## src/rtl/load_store_unit.sv

```systemverilog
// Load/store unit between an in-order core and a single-port word memory.
// Handles RISC-V B/H/W loads and stores, including read-modify-write for sub-word stores.
module load_store_unit #(
  parameter int unsigned MEM_WORDS = 1024
) (
  input  logic        clk,
  input  logic        rst,
  input  logic        req_valid,
  output logic        req_ready,
  input  logic        req_we,
  input  logic [2:0]  req_funct3,
  input  logic [31:0] req_addr,
  input  logic [31:0] req_wdata,
  output logic        resp_valid,
  output logic [31:0] resp_rdata,
  output logic        resp_err,
  output logic [31:0] mem_A,
  output logic [31:0] mem_WD,
  output logic        mem_WE,
  input  logic [31:0] mem_RD
);

  localparam int unsigned DW = 32;

  typedef enum logic [1:0] {IDLE, READ, WRITE, RESP} state_t;

  state_t        state;
  logic          we_q;
  logic [2:0]    f3_q;
  logic [DW-1:0] addr_q;
  logic [DW-1:0] wdata_q;
  logic [DW-1:0] rword_q;

  logic          req_err_c;
  logic [DW-1:0] load_data_c;
  logic [DW-1:0] merged_c;

  // Request legality: encoding, natural alignment and memory bounds.
  always_comb begin
    req_err_c = 1'b0;
    case (req_funct3)
      3'b000, 3'b001, 3'b010: req_err_c = 1'b0;
      3'b100, 3'b101:         req_err_c = req_we;
      default:                req_err_c = 1'b1;
    endcase
    if (req_funct3[1:0] == 2'b01 && req_addr[0])
      req_err_c = 1'b1;
    if (req_funct3[1:0] == 2'b10 && req_addr[1:0] != 2'b00)
      req_err_c = 1'b1;
    if ({2'b00, req_addr[31:2]} >= DW'(MEM_WORDS))
      req_err_c = 1'b1;
  end

  // Lane extraction for loads; f3_q[2] selects zero extension.
  always_comb begin
    logic [7:0]  lb;
    logic [15:0] lh;
    case (addr_q[1:0])
      2'b00:   lb = mem_RD[7:0];
      2'b01:   lb = mem_RD[15:8];
      2'b10:   lb = mem_RD[23:16];
      default: lb = mem_RD[31:24];
    endcase
    lh = addr_q[1] ? mem_RD[31:16] : mem_RD[15:0];
    case (f3_q[1:0])
      2'b00:   load_data_c = {{24{lb[7] & ~f3_q[2]}}, lb};
      2'b01:   load_data_c = {{16{lh[15] & ~f3_q[2]}}, lh};
      default: load_data_c = mem_RD;
    endcase
  end

  // Store word: sub-word stores patch the word captured in READ.
  always_comb begin
    merged_c = rword_q;
    case (f3_q[1:0])
      2'b00: begin
        case (addr_q[1:0])
          2'b00:   merged_c[7:0]   = wdata_q[7:0];
          2'b01:   merged_c[15:8]  = wdata_q[7:0];
          2'b10:   merged_c[23:16] = wdata_q[7:0];
          default: merged_c[31:24] = wdata_q[7:0];
        endcase
      end
      2'b01: begin
        if (addr_q[1]) merged_c[31:16] = wdata_q[15:0];
        else           merged_c[15:0]  = wdata_q[15:0];
      end
      default: merged_c = wdata_q;
    endcase
  end

  // Memory port decodes straight from state; reset gates it off in the same cycle.
  assign req_ready = (state == IDLE);
  assign mem_WE    = rst && (state == WRITE);
  assign mem_A     = (rst && (state == READ || state == WRITE)) ? {2'b00, addr_q[31:2]} : '0;
  assign mem_WD    = mem_WE ? merged_c : '0;

  always_ff @(posedge clk) begin
    if (!rst) begin
      state      <= IDLE;
      resp_valid <= 1'b0;
      resp_rdata <= '0;
      resp_err   <= 1'b0;
      we_q       <= 1'b0;
      f3_q       <= '0;
      addr_q     <= '0;
      wdata_q    <= '0;
      rword_q    <= '0;
    end else begin
      resp_valid <= 1'b0;
      case (state)
        IDLE: begin
          if (req_valid) begin
            we_q    <= req_we;
            f3_q    <= req_funct3;
            addr_q  <= req_addr;
            wdata_q <= req_wdata;
            if (req_err_c) begin
              state      <= RESP;
              resp_valid <= 1'b1;
              resp_rdata <= '0;
              resp_err   <= 1'b1;
            end else if (req_we && req_funct3[1:0] == 2'b10) begin
              state <= WRITE;
            end else begin
              state <= READ;
            end
          end
        end
        READ: begin
          if (we_q) begin
            rword_q <= mem_RD;
            state   <= WRITE;
          end else begin
            state      <= RESP;
            resp_valid <= 1'b1;
            resp_rdata <= load_data_c;
            resp_err   <= 1'b0;
          end
        end
        WRITE: begin
          state      <= RESP;
          resp_valid <= 1'b1;
          resp_rdata <= '0;
          resp_err   <= 1'b0;
        end
        default: state <= IDLE;
      endcase
    end
  end

endmodule

```

## config.mk

```make
export PLATFORM = asap7
export DESIGN_NAME = load_store_unit
export DESIGN_NICKNAME = d
export VERILOG_FILES = /design/src/rtl/load_store_unit.sv
export SDC_FILE = /design/constraint.sdc
export NUM_CORES = 1
export LEC_CHECK = 0
export BUFFER_PORTS_ARGS = -buffer_cell BUFx2_ASAP7_75t_R
export CORE_MARGIN = 1.2
export CORE_UTILIZATION = 45
export CORNER = TC
export DETAILED_ROUTE_END_ITERATION = 10
export GPL_TIMING_DRIVEN = 0
export PLACE_DENSITY = 0.7
export SKIP_CTS_REPAIR_TIMING = 1
export SYNTH_ARGS = -nofsm -noshare
export SYNTH_HDL_FRONTEND = slang
export SYNTH_SLANG_ARGS = --single-unit
```

## constraint.sdc

```tcl
# times in ps, capacitances in fF
create_clock -name clk -period 980 [get_ports clk]
set_clock_uncertainty 20 [all_clocks]
set_input_delay 294 -clock clk [delete_from_list [all_inputs] [get_ports clk]]
set_output_delay 294 -clock clk [all_outputs]
set_load 2 [all_outputs]
```

=== Word level (Yosys, flattened, before mapping) ===
Index checks and enable logic that the tools add are counted.

* Word-level logic and storage cells: 78
* RAM bits: 0
* Register bits after elaboration: 136
* ROM bits: 0
* Bits of input ports: 103
* Output and inout port bits: 100
* Memories kept: 0
* Latch bits: 0

* Add/subtract/negate cells: 0
* Muxes and demuxes: 33
* Shift-type cells: 0
* Bitwise gates (word level): 3
* Multipliers: 0
* Reductions and logical operators: 18
* Equality and inequality tests: 14
* Div/mod/pow operators: 0
* Magnitude comparators: 1

{| class="wikitable"
|+ Operators by type and width
! operator !! count
|-
| two-way mux 32 bit || 4
|-
| one-hot mux 32 bit (2 select lines) || 2
|-
| one-hot mux 32 bit (3 select lines) || 1
|-
| two-way mux 16 bit || 3
|-
| two-way mux 8 bit || 4
|-
| >= comparator 30 x 11 -> 1 bit, second input constant || 1
|-
| two-way mux 30 bit || 1
|-
| one-hot mux 8 bit (3 select lines) || 1
|-
| two-way mux 1 bit || 10
|-
| equality test 2 x 1 -> 1 bit, second input constant || 4
|-
| equality test 2 bit, second input constant || 3
|-
| equality test 3 bit, second input constant || 2
|-
| logical NOT 2 bit || 3
|-
| two-way mux 2 bit || 3
|-
| one-hot mux 1 bit (3 select lines) || 2
|-
| one-hot mux 2 bit (3 select lines) || 1
|-
| OR reduction 3 bit || 2
|-
| logical AND 1 bit || 5
|-
| inequality test 2 bit, second input constant || 2
|-
| AND reduction 2 bit || 2
|-
| AND reduction 4 bit || 1
|-
| equality test 3 x 1 -> 1 bit, second input constant || 1
|-
| equality test 3 x 2 -> 1 bit, second input constant || 1
|-
| logical NOT 3 bit || 1
|-
| 8 further kinds || 9
|}

=== Depth between registers and ports, before layout ===
Gate-level depths: netlist of run 1.

* Word-level depth: 9
* Gate-level depth with buffers: 7
* Depth with buffers taken out: 5

=== Least setup slack after synthesis of run 1 ===
OpenSTA, ideal clock, no wires.

* Path kind: input to output
* From: input port rst
* To: output port mem_WD[7]
* Arrival: 460.6 ps
* Setup slack: 205.4 ps
* Path buffers: 2
* Cell stages on the path: 6
* Cells stage by stage: INVx1 > OR3x1 > BUFx2 > INVx1 > BUFx2 > OA211x2

* Longest elaborated chain between the ends: 2

{| class="wikitable"
|+ Ends and longest elaborated chain
! element !! RTL line !! RTL
|-
| start, declared || 7 || <nowiki>input logic rst,</nowiki>
|-
| logical AND 1 bit || 94 || <nowiki>assign mem_WE = rst && (state == WRITE);</nowiki>
|-
| net mem_WE || 19 || <nowiki>output logic mem_WE,</nowiki>
|-
| two-way mux 32 bit || 96 || <nowiki>assign mem_WD = mem_WE ? merged_c : '0;</nowiki>
|-
| end, declared || 18 || <nowiki>output logic [31:0] mem_WD,</nowiki>
|}

The timed path passes the listed nets, and every way through them passes these cells.

=== Final worst setup path of run 1 ===
* From: input port rst
* To: output port mem_WD[7]

* Longest elaborated chain between the ends: 2

{| class="wikitable"
|+ Ends and longest elaborated chain
! element !! RTL line
|-
| logical AND 1 bit || 94
|-
| two-way mux 32 bit || 96
|}

No other way between the ends.

==> impl_metrics.py, run 1 <==
metrics = {
    "detailed_routing": {
        "first_pass_iters": 4,
        "num_vias": 8552,
        "route.m3.wl_mm": 1.29,
        "postRouteAntennaNets": 0,
        "m2_length_mm": 1.09,
        "routed_via_density": 7.55,
        "initialDrtViolationCount": 215,
        "wirelength_mm": 2.86,
        "post_drt_wl_per_cell_um": 2.52,
        "drc": 0,
        "m4RoutedLength_um": 354,
    },
    "die": {
        "die_width_um": 17.4,
        "placementRows": 55,
        "core_area_um2": 222,
        "ios": 203,
        "fp.dieH_um": 17.4,
        "initial_core_util_pct": 45.8,
        "dieArea_um2": 304,
    },
    "cts": {
        "clock_sinks": 136,
        "clkLatencyLatePin_ps": 85,
        "cts_tree": "done",
        "root_buffer": "BUFx4",
        "htree_levels": 4,
        "path_clk_slew_ps": 15,
        "cts.path.max_buffers": 2,
        "cts_buffers": 17,
    },
    "power": {
        "powerDensity_nw_per_um2": 3960,
        "net-switching-power_uw": 143,
        "comb_power_share_pct": 23.4,
        "max-vdd-ir-drop_mv": 1.47,
        "swShare_pct": 28.8,
        "p_int_uw": 354,
        "p_leak_uw": 0.116,
        "p_clk_share_pct": 36.9,
        "seq_power_share_pct": 39.7,
    },
    "logic_synthesis": {
        "yosysUniqueCellTypes": 25,
        "yosysWarnings": 1,
        "synth_cells": 791,
        "ys_ff_latch": 136,
        "avgSynthCellArea_um2": 0.129,
        "yosysSeqAreaShare_pct": 38.9,
        "synth.cell_area_um2": 102,
    },
    "sta": {
        "tightest_slew_ps": 100,
        "period_needed_ps": 848,
        "relSlewSlack_pct": 68.7,
        "timing.fmax_mhz": 1180,
        "finalHoldViolCount": 0,
        "setup-tns-final_ps": 0,
        "setup_viol": 0,
        "min_period_over_period_pct": 86.6,
        "drv_slew": 0,
        "grt_setup_unrepaired": "false",
    },
    "global_routing": {
        "use_m3_pct": 20.4,
        "grt_max_degree": 17,
        "grtUsageTotal_pct": 11.1,
        "grt_overflow": 0,
        "m2_usage_pct": 25.6,
        "grt_util_m4_pct": 4.92,
        "grt_busiest_layer": "M2",
        "grt_pass1_wl_mm": 4.22,
        "first_global_vias": 7716,
    },
    "job": {
        "cap_violations": 0,
    },
    "setup_path": {
        "required_ps": 666,
        "worstSetupPathType": "input pin to output pin",
        "crit_arrival_ps": 534,
        "crit_path_start_kind": "input pin",
        "cp_max_fo": 10,
        "endpoint_kind": "output pin",
    },
    "outcome": {
        "outcome": "finished clean",
    },
    "final_layout": {
        "finalNetCount": 1113,
        "mostFrequentLayoutCells": "262 x BUFx2, 144 x OA211x2, 136 x DFFHQNx1",
        "n_antenna_cell": 0,
        "instances_no_fill": 1132,
        "fillers": 1257,
        "drive_gt1_share_pct": 50.6,
        "areaGrowthSynthToFinish_pct": 23.1,
        "final_common_cell": "BUFx2",
    },
    "placed_design": {
        "port_buffers": 199,
        "dp.cells": 1101,
        "place_congestion": 0.594,
        "hpwl_mm": 2.25,
    },
    "hold_path": {
        "hold_class": "flip-flop to flip-flop",
    },
}
through the flow:
stage | instance area (um2) | total power, uW | worst slack [ps] | hold slack (ps) | utilization, %
floorplan | 102 | 289 | 205 | 30.5 | -
global placement | 120 | 317 | 135 | 31.8 | 53.8
detailed placement | 120 | 317 | 134 | 32.0 | 53.8
CTS | 125 | 496 | 134 | 32.1 | 56.4
global route | 125 | 507 | 123 | 33.2 | 56.4
finish | 125 | 497 | 132 | 31.7 | 56.4
worst paths after layout:
kind	from	to	slack [ps]	depth (start not counted)
hold / removal	resp_rdata[18]	resp_rdata[18]	32	1
setup / recovery	rst	mem_WD[7]	132	8
setup reg to reg	addr_q[1]	resp_rdata[15]	638	6
hold reg to reg	resp_rdata[18]	resp_rdata[18]	32	1
kinds of logic (layout without fill, tap and decap cells):
logic type | after synthesis | count (layout) | synth area share (%)
buffers and inverters | 143 | 373 | 8.45
and+or+nand+nor | 237 | 237 | 20.6
AOI/OAI and AO/OA | 274 | 274 | 32.0
other | 1 | 2 | 0.0430
DFF | 136 | 136 | 38.9
registers in the layout, summed over array words and instances (netlist names):
signal,count
addr_q,32
resp_rdata,32
rword_q,32
wdata_q,32
f3_q,3
state,2
resp_err,1
resp_valid,1
we_q,1
worst max-delay path: stages:
cell and delay, ps:
BUFx2 22, INVx1 18, OR3x1 20, BUFx2 33, INVx1 33, BUFx2 42
OA211x2 45, BUFx2 24
area by class of cell:
cell class              instances  area, um2  share of cell area (%)
plain buffers                  66       5.23                    4.18
clock buffers                  25       5.21                    4.15
clock inverters                 6      0.539                   0.430
inverters                      77       3.37                    2.69
multi-input cells             511       53.5                    42.7
flip-flops and latches        136       39.7                    31.6
well taps                     110       3.21                    2.56
tie cells                       2     0.0875                  0.0698
repair buffers                199       14.5                    11.6
synthesized netlist by cell type:
master	instances	area, um2
AND2x2	26	2.27
AND3x1	17	1.49
AO21x1	33	2.89
AO221x1	1	0.146
AO32x1	7	0.816
AOI211x1	1	0.175
AOI21x1	7	0.816
BUFx12f	2	0.525
BUFx2	63	4.59
BUFx4f	1	0.117
DFFHQNx1	136	39.7
INVx1	77	3.37
NAND2x1	123	10.8
NAND2x2	1	0.146
NOR2x1	47	4.11
NOR3x1	1	0.160
OA211x2	144	16.8
OA21x2	29	2.96
OA222x2	16	2.80
OAI21x1	3	0.350
OAI22x1	33	4.81
OR2x2	5	0.437
OR3x1	10	0.875
OR4x1	7	0.714
TIELOx1	1	0.0437
power groups by stage:
| stage | combinational, uW | sequential (uW) | clock [uW] |
|---|---|---|---|
| after detailed placement | 115 | 202 | 0 |
| after floorplan | 89.6 | 200 | 0 |
| final | 116 | 197 | 183 |
| after global routing | 122 | 197 | 188 |
| after global placement | 115 | 202 | 0 |
| after CTS | 116 | 197 | 183 |
layer usage:
metal | vias up | part of all wire [%]
M1 | 3233 | -
M2 | 4577 | 38
M3 | 617 | 45
M4 | 125 | 12
M5 | 0 | 4.4
M6 | 0 | 0
M7 | - | 0
(Power assumes the default switching activity.)
==> run 2, diff against run 1 <==
Settings changed: ABC_AREA set to 1.
==> impl_metrics.py, run 2 <==
metrics = {
    "cts": {
        "htree_levels": 4,
        "cts.path.max_buffers": 2,
        "path_clk_slew_ps": 17,
        "cts_tree": "done",
        "clock_sinks": 136,
        "clkLatencyLatePin_ps": 85,
        "root_buffer": "BUFx4",
        "cts_buffers": 17,
    },
    "logic_synthesis": {
        "synth.cell_area_um2": 113,
        "yosysTopAreaCell": "DFFHQNx1",
        "avgSynthCellArea_um2": 0.118,
        "yosysUniqueCellTypes": 30,
        "ys_ff_latch": 136,
        "synth_cells": 961,
        "synthArstFlopShare_pct": 0,
        "synth.most_common_cell": "INVx1",
        "ys.flop_type": "DFFHQNx1",
        "yosysWarnings": 1,
        "synth_area_leaders": "DFFHQNx1 35%, OA21x2 9.2%, OA211x2 7.2%",
        "synthTopCellsByCount": "155 x INVx1, 136 x DFFHQNx1, 102 x OA21x2, 93 x NOR2x1, 72 x OR3x1",
        "yosysTopAreaCellShare_pct": 35.1,
        "yosysSeqAreaShare_pct": 35.1,
    },
    "final_layout": {
        "areaGrowthSynthToFinish_pct": 22.8,
        "drive_gt1_share_pct": 42.1,
        "n_antenna_cell": 0,
        "fin_util_pct": 56.2,
        "register_area_um2": 39.7,
        "finalInstanceArea_um2": 139,
        "fillers": 1328,
        "instances_no_fill": 1310,
        "final_common_cell": "BUFx2",
        "finalNetCount": 1284,
        "multi_input_area_um2": 60.2,
        "mostFrequentLayoutCells": "268 x BUFx2, 155 x INVx1, 136 x DFFHQNx1",
    },
    "detailed_routing": {
        "m2_length_mm": 1.16,
        "postRouteAntennaNets": 0,
        "initialDrtViolationCount": 125,
        "first_pass_iters": 4,
        "route.m3.wl_mm": 1.41,
        "wirelength_mm": 3.03,
        "post_drt_wl_per_cell_um": 2.32,
        "num_vias": 9302,
        "routed_via_density": 7.10,
        "m4RoutedLength_um": 360,
        "drc": 0,
    },
    "power": {
        "p_leak_uw": 0.129,
        "powerDensity_nw_per_um2": 3700,
        "fin_total_pwr_uw": 512,
        "max-vdd-ir-drop_mv": 1.79,
    },
    "placed_design": {
        "dp.cells": 1278,
        "place_congestion": 0.584,
        "hpwl_mm": 2.43,
        "port_buffers": 200,
        "place_area_um2": 131,
    },
    "global_routing": {
        "grt_pass1_wl_mm": 4.63,
        "grt_util_m4_pct": 4.93,
        "grt_busiest_layer": "M2",
        "first_global_vias": 8584,
        "grt_overflow": 0,
        "grtUsageTotal_pct": 10.8,
        "use_m3_pct": 20.6,
        "m2_usage_pct": 24.7,
        "grt_max_degree": 17,
    },
    "die": {
        "initial_core_util_pct": 45.7,
        "dieArea_um2": 333,
        "core_area_um2": 247,
        "placementRows": 58,
        "ios": 203,
        "die_width_um": 18.2,
        "fp.dieH_um": 18.2,
    },
    "setup_path": {
        "cp_num_cells": 6,
        "required_ps": 666,
        "cp_num_buf_inv": 4,
        "reg2reg_depth": 7,
        "crit_top_cell": "BUFx2",
        "cp_max_fo": 10,
        "crit_path_start_kind": "input pin",
        "slowest_delay_ps": 47,
        "worstSetupPathType": "input pin to output pin",
        "endpoint_kind": "output pin",
        "path_delay_family": "buffers and inverters",
        "crit_path_cell_trace": "BUFx2 > INVx1 > OR3x1 > BUFx2 > NOR2x1 > BUFx2",
        "crit_arrival_ps": 479,
        "crit_path_top_delay_cell": "OR3x1",
    },
    "outcome": {
        "outcome": "finished clean",
    },
    "job": {
        "cap_violations": 0,
    },
    "hold_path": {
        "min_path_cells": 1,
        "hold_class": "flip-flop to flip-flop",
    },
    "sta": {
        "tightest_slew_ps": 102,
        "finalHoldViolCount": 0,
        "drv_slew": 0,
        "timing.fmax_mhz": 1260,
        "setup_viol": 0,
        "relSlewSlack_pct": 68.1,
        "min_period_over_period_pct": 80.9,
        "grt_setup_unrepaired": "false",
        "setup-tns-final_ps": 0,
        "period_needed_ps": 793,
    },
}
run 2: final timing paths:
path	slack, ps	to	startpoint
setup / recovery	187	mem_A[20]	rst
hold / removal	33	resp_err	resp_err
setup reg to reg	640	resp_rdata[28]	addr_q[0]
hold reg to reg	33	resp_err	resp_err
run 2: final cells by class:
| cell class | instances | area share, % |
|---|---|---|
| clock inverters | 10 | 1.90 |
| plain buffers | 77 | 4.39 |
| tie cells | 2 | 0.0631 |
| multi-input cells | 589 | 43.4 |
| flip-flops and latches | 136 | 28.6 |
| clock buffers | 22 | 3.67 |
| repair buffers | 200 | 10.5 |
| well taps | 116 | 2.44 |
| inverters | 158 | 5.02 |
run 2: kinds of logic (layout without fill, tap and decap cells):
logic type	count (synthesis)	in the layout	synth area share [%]
AOI/OAI and AO/OA	351	351	34.6
buffers and inverters	235	467	11.6
DFF	136	136	35.1
other	1	2	0.0387
and+or+nand+nor	238	238	18.7
run 2: routing by layer:
metal | share of wire [%] | vias up
M1 | - | 3635
M2 | 38 | 4936
M3 | 47 | 610
M4 | 12 | 121
M5 | 3.3 | 0
M6 | 0 | 0
M7 | 0 | -
run 2: stage by stage:
stage,setup WS (ps),hold slack (ps)
after floorplan,251,31.4
after global placement,188,33.2
after detailed placement,188,33.6
after CTS,187,33.6
after global routing,178,35.0
final,187,33.0
run 2: report_power, final:
part | leakage (uW) | switching, uW | internal, uW | total, uW
Combinational | 0.0895 | 71.4 | 49.9 | 121
Sequential | 0.0303 | 7.33 | 184 | 191
Clock | 0.00938 | 81.7 | 118 | 200
run 2: worst reg2reg max path, stage by stage, from the launching register on:
cell      delay [ps]
DFFHQNx1          77
NOR2x2            38
AOI21x1           22
OAI21x1           42
AOI21x1           57
BUFx6f            40
OAI21x1           16
AOI21x1           13
